$ cat src/rtl/pc_sequencer.sv
// Fetch/execute sequencer for the KGP-RISC program counter: owns the PC, issues
// instruction fetches with a req/ack handshake and resolves the next PC each instruction.
module pc_sequencer #(
  parameter int                 ADDR_W      = 32,
  parameter logic [ADDR_W-1:0]  RESET_VEC   = '0,
  parameter int                 INSTR_BYTES = 4,
  parameter int                 MAX_WAIT    = 15
) (
  input  logic              clk,
  input  logic              rst,
  input  logic              start,
  input  logic              halt_req,
  output logic              imem_req,
  output logic [ADDR_W-1:0] imem_addr,
  input  logic              imem_ack,
  output logic              ir_load,
  output logic              ex_valid,
  input  logic [2:0]        br_kind,
  input  logic [ADDR_W-1:0] br_target,
  input  logic              flag_z,
  input  logic              flag_c,
  input  logic              flag_s,
  output logic              taken,
  output logic              link_we,
  output logic [ADDR_W-1:0] link_data,
  output logic [ADDR_W-1:0] pc_out,
  output logic [ADDR_W-1:0] pc_prev,
  output logic              halted,
  output logic              fault,
  output logic [31:0]       instr_count
);

  localparam int                WCNT_W    = $clog2(MAX_WAIT + 1);
  localparam logic [ADDR_W-1:0] PC_STEP   = ADDR_W'(INSTR_BYTES);
  localparam logic [WCNT_W-1:0] WAIT_LAST = WCNT_W'(MAX_WAIT - 1);

  typedef enum logic [2:0] {
    S_IDLE, S_FETCH, S_WAIT, S_EXEC, S_HALT, S_FAULT
  } state_t;

  state_t              state, state_nx;
  logic [WCNT_W-1:0]   wait_cnt;
  logic                halt_pending;
  logic                br_taken;
  logic                misalign;
  logic [ADDR_W-1:0]   pc_seq;
  logic [ADDR_W-1:0]   pc_next;

  function automatic logic branch_taken(input logic [2:0] kind, input logic z,
                                        input logic c, input logic s);
    case (kind)
      3'd1, 3'd2, 3'd3: branch_taken = 1'b1;
      3'd4:             branch_taken = z;
      3'd5:             branch_taken = !z;
      3'd6:             branch_taken = c;
      3'd7:             branch_taken = s;
      default:          branch_taken = 1'b0;
    endcase
  endfunction

  assign br_taken  = branch_taken(br_kind, flag_z, flag_c, flag_s);
  assign misalign  = (br_target[1:0] != 2'b00);
  assign pc_seq    = pc_out + PC_STEP;
  assign pc_next   = br_taken ? br_target : pc_seq;
  assign imem_addr = pc_out;
  assign link_data = pc_seq;

  always_comb begin
    state_nx = state;
    imem_req = 1'b0;
    ir_load  = 1'b0;
    ex_valid = 1'b0;
    taken    = 1'b0;
    link_we  = 1'b0;
    halted   = 1'b0;
    fault    = 1'b0;
    case (state)
      S_IDLE: begin
        if (start) state_nx = S_FETCH;
      end
      S_FETCH: begin
        imem_req = 1'b1;
        state_nx = S_WAIT;
      end
      S_WAIT: begin
        imem_req = 1'b1;
        if (imem_ack) begin
          ir_load  = 1'b1;
          state_nx = S_EXEC;
        end else if (wait_cnt == WAIT_LAST) begin
          state_nx = S_FAULT;
        end
      end
      S_EXEC: begin
        ex_valid = 1'b1;
        taken    = br_taken;
        link_we  = (br_kind == 3'd3);
        if (br_taken && misalign)          state_nx = S_FAULT;
        else if (halt_pending || halt_req) state_nx = S_HALT;
        else                               state_nx = S_FETCH;
      end
      S_HALT: begin
        halted = 1'b1;
        if (start) state_nx = S_FETCH;
      end
      S_FAULT: begin
        fault = 1'b1;
      end
      default: state_nx = S_IDLE;
    endcase
  end

  // A misaligned taken target faults without moving the PC.
  always_ff @(posedge clk or negedge rst) begin
    if (!rst) begin
      state        <= S_IDLE;
      pc_out       <= RESET_VEC;
      pc_prev      <= RESET_VEC;
      instr_count  <= '0;
      halt_pending <= 1'b0;
      wait_cnt     <= '0;
    end else begin
      state <= state_nx;
      case (state)
        S_FETCH: begin
          wait_cnt <= '0;
          if (halt_req) halt_pending <= 1'b1;
        end
        S_WAIT: begin
          if (halt_req) halt_pending <= 1'b1;
          if (!imem_ack) wait_cnt <= wait_cnt + 1'b1;
        end
        S_EXEC: begin
          pc_prev <= pc_out;
          if (!(br_taken && misalign)) pc_out <= pc_next;
          if (instr_count != 32'hFFFF_FFFF) instr_count <= instr_count + 32'd1;
          if (state_nx == S_HALT) halt_pending <= 1'b0;
        end
        default: ;
      endcase
    end
  end

endmodule

$ cat config.mk
export PLATFORM = asap7
export DESIGN_NAME = pc_sequencer
export DESIGN_NICKNAME = d
export VERILOG_FILES = /design/src/rtl/pc_sequencer.sv
export SDC_FILE = /design/constraint.sdc
export NUM_CORES = 1
export LEC_CHECK = 0
export BUFFER_PORTS_ARGS = -buffer_cell BUFx4_ASAP7_75t_R
export CORE_ASPECT_RATIO = 0.75
export CORE_MARGIN = 1
export CORE_UTILIZATION = 30
export CORNER = BC
export DETAILED_ROUTE_END_ITERATION = 8
export SETUP_SLACK_MARGIN = 10.0
export SKIP_LAST_GASP = 1
export SLEW_MARGIN = 20
export SYNTH_ARGS = -nofsm -noshare
export SYNTH_HDL_FRONTEND = slang
export SYNTH_SLANG_ARGS = --single-unit
$ cat constraint.sdc
# times in ps, capacitances in fF
create_clock -name clk -period 305 [get_ports clk]
set_input_delay 45.75 -clock clk [delete_from_list [all_inputs] [get_ports clk]]
set_output_delay 45.75 -clock clk [all_outputs]
set_load 5 [all_outputs]
==> metrics.txt, run 1 <==
slew margin rel. roughly 50%; maximum clock rate 3190 MHz; power density cells roughly 27,000 nW/um^2; vias in the first global route a little over 7,000; xor/xnor share of the synthesized area under 10%; Final setup viols 14; number of synthesized register bits between 100 and 150; Ys Warns 1; Total Wirelength ~2800 um; CTS buffer count 9; WP data required roughly 260 ps; crit path time final between 300 and 400 ps; main combinational cell family by area after synthesis simple AND/OR/NAND/NOR gates; final cycle utilization of the critical path 103%; CTS tree done; clock skew 4.88 ps; # port buffers 209; total power around 3.5 mW; DR WL/cell around 2.5 um; CP peak stage delay around 46 ps; Root Buffer BUFx4; worst-case vdd ir drop about 9.1 mV; Top Ports 210; Antenna Nets Post-Route 0; grt total ovfl 0; max-cap violation count 0; row cnt 57; syn avg cell area roughly 0.14 um^2; GPL Wtd Cong around 0.57; Core Region 317 um^2; Worst-Skew Late Latency approximately 53 ps; RSZ-0062 raised after global routing yes; Mapped Area 95.8 um^2; worst setup path class reg2out; H-tree level count 3; final worst slack -8.71 ps; Pleak approximately 77 nW; failing checks setup timing; die height roughly 17 um; first-pass GRT wire length a little over 4000 um; share of cells above drive strength 1 between 40 and 50%; HP Class in2async; crit path DAT roughly 270 ps; Worst setup SP type flip-flop; chip width 22.6 um; Main synth FF type DFFASRHQNx1; measured slew at the worst slew-check pin around 160 ps; Area contributors post-synth DFFASRHQNx1 41%, XNOR2x2 7.0%, BUFx2 5.6%; diodes inserted 0; largest net degree at the start of global routing between 60 and 70; clock slew at reported path FFs roughly 23 ps; DRT Pass-1 Iters 4; maximum clock path buffer count 2; initial core utilization 30.3%; Initial DRC Count around 160; DR vias approximately 8,000; Critical Path Slowest Stage Cell DFFASRHQNx1; Final Max Slew Viols 0; Worst setup EP type output pin; area delta synth->final 34.8%; post-synthesis sequential area ratio 41.1%; Mapped Cells 702; Yosys top cell area share 41.1%; ys async rst share 100%; final hold vios 0; # fillers about 1,700; critical path fanouts, max 5; CTS sink cnt between 100 and 150; compound-gate portion of the synthesized area between 10% and 20%; simple-gate area share of the yosys netlist between 15 and 20%; Die Area around 400 um^2; CP dominant cell by count BUFx6f; post-synth top area cell DFFASRHQNx1; worst hold slack ~4.8 ps; DR vias/cell ~7.0; run status finished, violations left; total track usage 8.53%; crit path cell chain OR5x1, OR4x2, BUFx6f, OR4x1, XNOR2x1, BUFx6f; Adder-Cell Fraction of Synth Area 0%; Nets approximately 1,100; hpwl dp approximately 2100 um; DRC viols 0; number of distinct library cells after synthesis 42
[sequential cells by signal (all words and copies together), names as in the netlist]
signal,count
imem_addr,32
instr_count,32
pc_prev,32
wait_cnt,4
state,3
halt_pending,1
[path summary, 6_finish.rpt]
kind                       cells past startpoint       startpoint  slack (ps)               to
setup / recovery                               6     imem_addr[6]          -9    link_data[17]
max in group asynchronous                      2              rst         190      pc_prev[21]
hold reg to reg                                1  instr_count[31]          40  instr_count[31]
hold / removal                                 1              rst           5      pc_prev[12]
min in group clk                               3    br_target[29]          20    imem_addr[29]
setup reg to reg                               5   instr_count[0]          54  instr_count[25]
[cells by family (layout without fill, tap and decap cells)]
family	count (synthesis)	after routing
buffers and inverters	194	414
and+or+nand+nor	193	193
xor gates and xnor gates	46	46
AOI/OAI and AO/OA	164	164
other	1	104
DFF	104	104
[metal layers]
metal	share of wire, %	GRT usage [%]	routed length (um)
M4	11	3.99	324
M6	0	0	0
M2	39	19.8	1120
M5	5.2	2.97	147
M3	44	15.4	1250
M7	0	0	0
[layout by cell type (no fill, tap or decap), types with 3 or more instances in the layout]
| cell | Yosys | layout |
|---|---|---|
| XNOR2x2 | 42 | 42 |
| OR4x1 | 44 | 42 |
| OR2x2 | 8 | 8 |
| OR4x2 | 1 | 3 |
| OA21x2 | 45 | 45 |
| OAI21x1 | 11 | 11 |
| AOI22x1 | 6 | 6 |
| TIEHIx1 | 1 | 104 |
| OR3x2 | 1 | 4 |
| AND4x1 | 16 | 16 |
| OA211x2 | 15 | 15 |
| NOR2x1 | 21 | 19 |
| OR5x1 | 14 | 14 |
| DFFASRHQNx1 | 104 | 104 |
| OA221x2 | 3 | 3 |
| AND2x2 | 14 | 12 |
| AND3x1 | 12 | 12 |
| AO32x1 | 3 | 3 |
| AO21x1 | 53 | 53 |
| AO211x2 | 6 | 6 |
| BUFx3 | 0 | 61 |
| XOR2x2 | 3 | 3 |
| NOR3x1 | 8 | 6 |
| BUFx4 | 0 | 198 |
| AOI21x1 | 9 | 9 |
| INVx1 | 116 | 116 |
| OA22x2 | 3 | 3 |
| BUFx8 | 0 | 3 |
| OR3x1 | 32 | 29 |
| NAND2x1 | 16 | 15 |
| BUFx6f | 2 | 30 |
[power breakdown]
group	internal [mW]	switching, mW	total (mW)
Sequential	0.707	0.113	0.820
Combinational	1.11	1.27	2.38
Clock	0.127	0.175	0.301
Total	1.94	1.56	3.50
[final cells by class]
type,count,area (um^2),share of cell area [%]
Tap cell,114,3.32,2.57
Clock inverter,2,0.146,0.113
Clock buffer,14,1.59,1.23
Multi-Input combinational cell,403,45.9,35.5
Tie cell,104,4.55,3.52
Timing Repair Buffer,281,29.1,22.5
Sequential cell,104,39.4,30.5
Inverter,117,5.13,3.97
[timing repair]
action | 4_1_cts | 5_1_grt
endpoints found under the setup margin | 22 | 20
cloned | 3 | 0
hold buffers | 0 | 0
gates resized for setup | 47 | 16
pin swaps | 21 | 12
setup buffers | 28 | 13
[cell usage after synthesis, types with 15 or more instances]
| cell type | count |
|---|---|
| OR4x1 | 44 |
| OR3x1 | 32 |
| INVx1 | 116 |
| XNOR2x2 | 42 |
| OA21x2 | 45 |
| NOR2x1 | 21 |
| NAND2x1 | 16 |
| AND4x1 | 16 |
| OA211x2 | 15 |
| BUFx2 | 74 |
| AO21x1 | 53 |
| DFFASRHQNx1 | 104 |
[worst max-delay path, delay by kind of cell, from the launching register on]
family	cells	cell delay (ps)
DFF	1	46
buffers and inverters	2	36
and+or+nand+nor	3	109
xor gates and xnor gates	1	21
[metrics by stage]
| step | setup slack (ps) | utilization, % | cell area (um^2) | instances | setup TNS (ps) |
|---|---|---|---|---|---|
| finish | -8.71 | 40.8 | 129 | 1139 | -70.8 |
| global route | -16.8 | 40.8 | 129 | 1139 | -187 |
| CTS | -9.43 | 40.3 | 128 | 1127 | -76.9 |
| detailed placement | 27.5 | 38.5 | 122 | 1080 | 0 |
| global placement | 30.0 | 38.5 | 122 | 1080 | 0 |
| floorplan | 15.4 | - | 100 | 805 | 0 |
Power figures use the tool's default switching activity.
==> inputs of run 2 (changes only) <==
- ABC_AREA: not set -> 1
==> metrics.txt, run 2 <==
DR vias about 8,000; share of cells above drive strength 1 between 30 and 40%; CP peak stage delay between 40 and 50 ps; area delta synth->final 33.5%; DR WL/cell approximately 2.2 um; total power around 3.6 mW; Root Buffer BUFx4; Critical Path Slowest Stage Cell DFFASRHQNx1; Final setup viols 0; post-synthesis sequential area ratio around two fifths; Mapped Cells 793; final hold vios 0; Mapped Area about 100 um^2; HP Class in2async; worst setup path class reg2out; Initial DRC Count about 160; measured slew at the worst slew-check pin between 150 and 200 ps; Antenna Nets Post-Route 0; syn avg cell area between 0.1 and 0.15 um^2; DRC viols 0; crit path time final slightly below 300 ps; Core Region 330 um^2; Ys Warns 1; most frequent cells in the layout 205 x BUFx4, 135 x INVx1, 104 x DFFASRHQNx1, 104 x TIEHIx1, 87 x NAND2x1; RSZ-0062 raised after global routing yes; GPL Wtd Cong 0.545; diodes inserted 0; top cells by count, synth 136 x INVx1, 104 x DFFASRHQNx1, 91 x NAND2x1; final core utilization between 40% and 50%; worst-case vdd ir drop roughly 9 mV; first-pass GRT wire length roughly 4000 um; vias in the first global route 7,180; CTS buffer count 9; clock skew 4.37 ps; max-cap violation count 0; pre-CTS worst setup slack between 30 and 40 ps; final cell count without fillers 1,238; Yosys top cell area share approximately two fifths; chip width approximately 23 um; H-tree level count 3; hpwl dp between 2000 and 2500 um; compound-gate portion of the synthesized area between 10% and 20%; die height 17.8 um; crit path DAT 243 ps; Worst-Skew Late Latency between 50 and 60 ps; critical path fanouts, max 5; crit path cell chain NOR2x1, NAND2x2, NOR2x2, NAND2x2, BUFx6f, BUFx3, XOR2x2, BUFx6f; Worst path top cell family by delay simple AND/OR/NAND/NOR gates; number of synthesized register bits ~100; Adder-Cell Fraction of Synth Area 0%; Worst setup EP type output pin; main combinational cell family by area after synthesis simple AND/OR/NAND/NOR gates; xor/xnor share of the synthesized area 5.92%; WP data required between 200 and 300 ps; commonest non-fill, non-tap cell in the layout BUFx4; Worst setup SP type flip-flop; ys async rst share 100%; CTS sink cnt ~100; DRT Pass-1 Iters 4; Total Wirelength 2690 um; DP Cell Count approximately 1,200; Final Max Slew Viols 0; Main synth FF type DFFASRHQNx1; CTS tree done; Area contributors post-synth DFFASRHQNx1 39%, NAND2x1 7.9%, NOR2x1 7.3%; grt total ovfl 0; count leader, synth INVx1; Pleak around 73 nW; DR vias/cell roughly 6.4; slew margin rel. 52.2%; setup_tns 0 ps; # port buffers roughly 210; post-synth top area cell DFFASRHQNx1; total track usage 7.81%; simple-gate area share of the yosys netlist around 29%; maximum clock rate 3470 MHz; CP bufs+invs 3; row cnt between 50 and 60; largest net degree at the start of global routing 63; Top Ports 210; maximum clock path buffer count 2; power density cells between 20,000 and 30,000 nW/um^2; initial core utilization 30.4%; final worst slack about 16 ps; run status complete, no violations; number of distinct library cells after synthesis 31; final cycle utilization of the critical path between 90% and 100%; Nets 1,160; Die Area just over 400 um^2; clock slew at reported path FFs approximately 23 ps
run 2: cell type report:
| type | instances | area, um^2 |
|---|---|---|
| Tie cell | 104 | 4.55 |
| Clock buffer | 13 | 1.57 |
| Fill cell | 1711 | 196 |
| Sequential cell | 104 | 39.4 |
| Inverter | 138 | 6.12 |
| Multi-Input combinational cell | 489 | 51.0 |
| Timing Repair Buffer | 271 | 27.6 |
| Tap cell | 116 | 3.38 |
| Clock inverter | 3 | 0.467 |
run 2: final timing paths:
| kind | startpoint | endpoint | slack [ps] | cells past startpoint |
|---|---|---|---|---|
| min | rst | wait_cnt[0] | 4 | 1 |
| min in group clk | br_target[16] | imem_addr[16] | 11 | 3 |
| max | imem_addr[2] | link_data[15] | 16 | 8 |
| min reg2reg | halt_pending | halt_pending | 38 | 1 |
| max in group asynchronous | rst | instr_count[2] | 228 | 2 |
| max reg2reg | state[1] | instr_count[6] | 48 | 6 |
run 2: what timing repair did:
action                                  CTS  global route
setup buffers                            22            23
endpoints found under the setup margin   20            19
pin swaps                                10            29
hold buffers                              0             0
gates resized for setup                   2            32
run 2: worst reg2reg max path, stage delays in order (launching register included):
cell and delay [ps]:
DFFASRHQNx1 57, INVx1 14, AND3x1 47, OAI21x1 51, BUFx3 35, NOR2x2 16
XOR2x2 26
run 2: metal layers:
layer / wire [um] / track usage (%) / vias up / part of all wire [%]
M3: 1130 / 13.2 / 461 / 42
M5: 132 / 2.71 / 0 / 4.9
M7: 0 / 0 / - / 0
M4: 247 / 3.13 / 134 / 9.2
M1: - / - / 2969 / -
M6: 0 / 0 / 0 / 0
M2: 1180 / 19.7 / 4393 / 44
run 2: report_power, final:
group          switching (mW)  total, mW  internal (mW)
sequential              0.145      0.840          0.695
clock                   0.185      0.318          0.133
combinational            1.42       2.49           1.07
run 2: cells by family after synthesis:
family          count (synthesis)
simple gates                  309
buf+inv                       199
compound gates                143
flops                         104
xor+xnor                       37
other cells                     1
run 2: per-stage QoR:
step | area (um^2) | hold WS, ps
detailed placement | 127 | 38.5
global placement | 127 | 38.2
global route | 134 | 2.20
finish | 134 | 4.37
floorplan | 105 | 28.8
CTS | 131 | 6.03
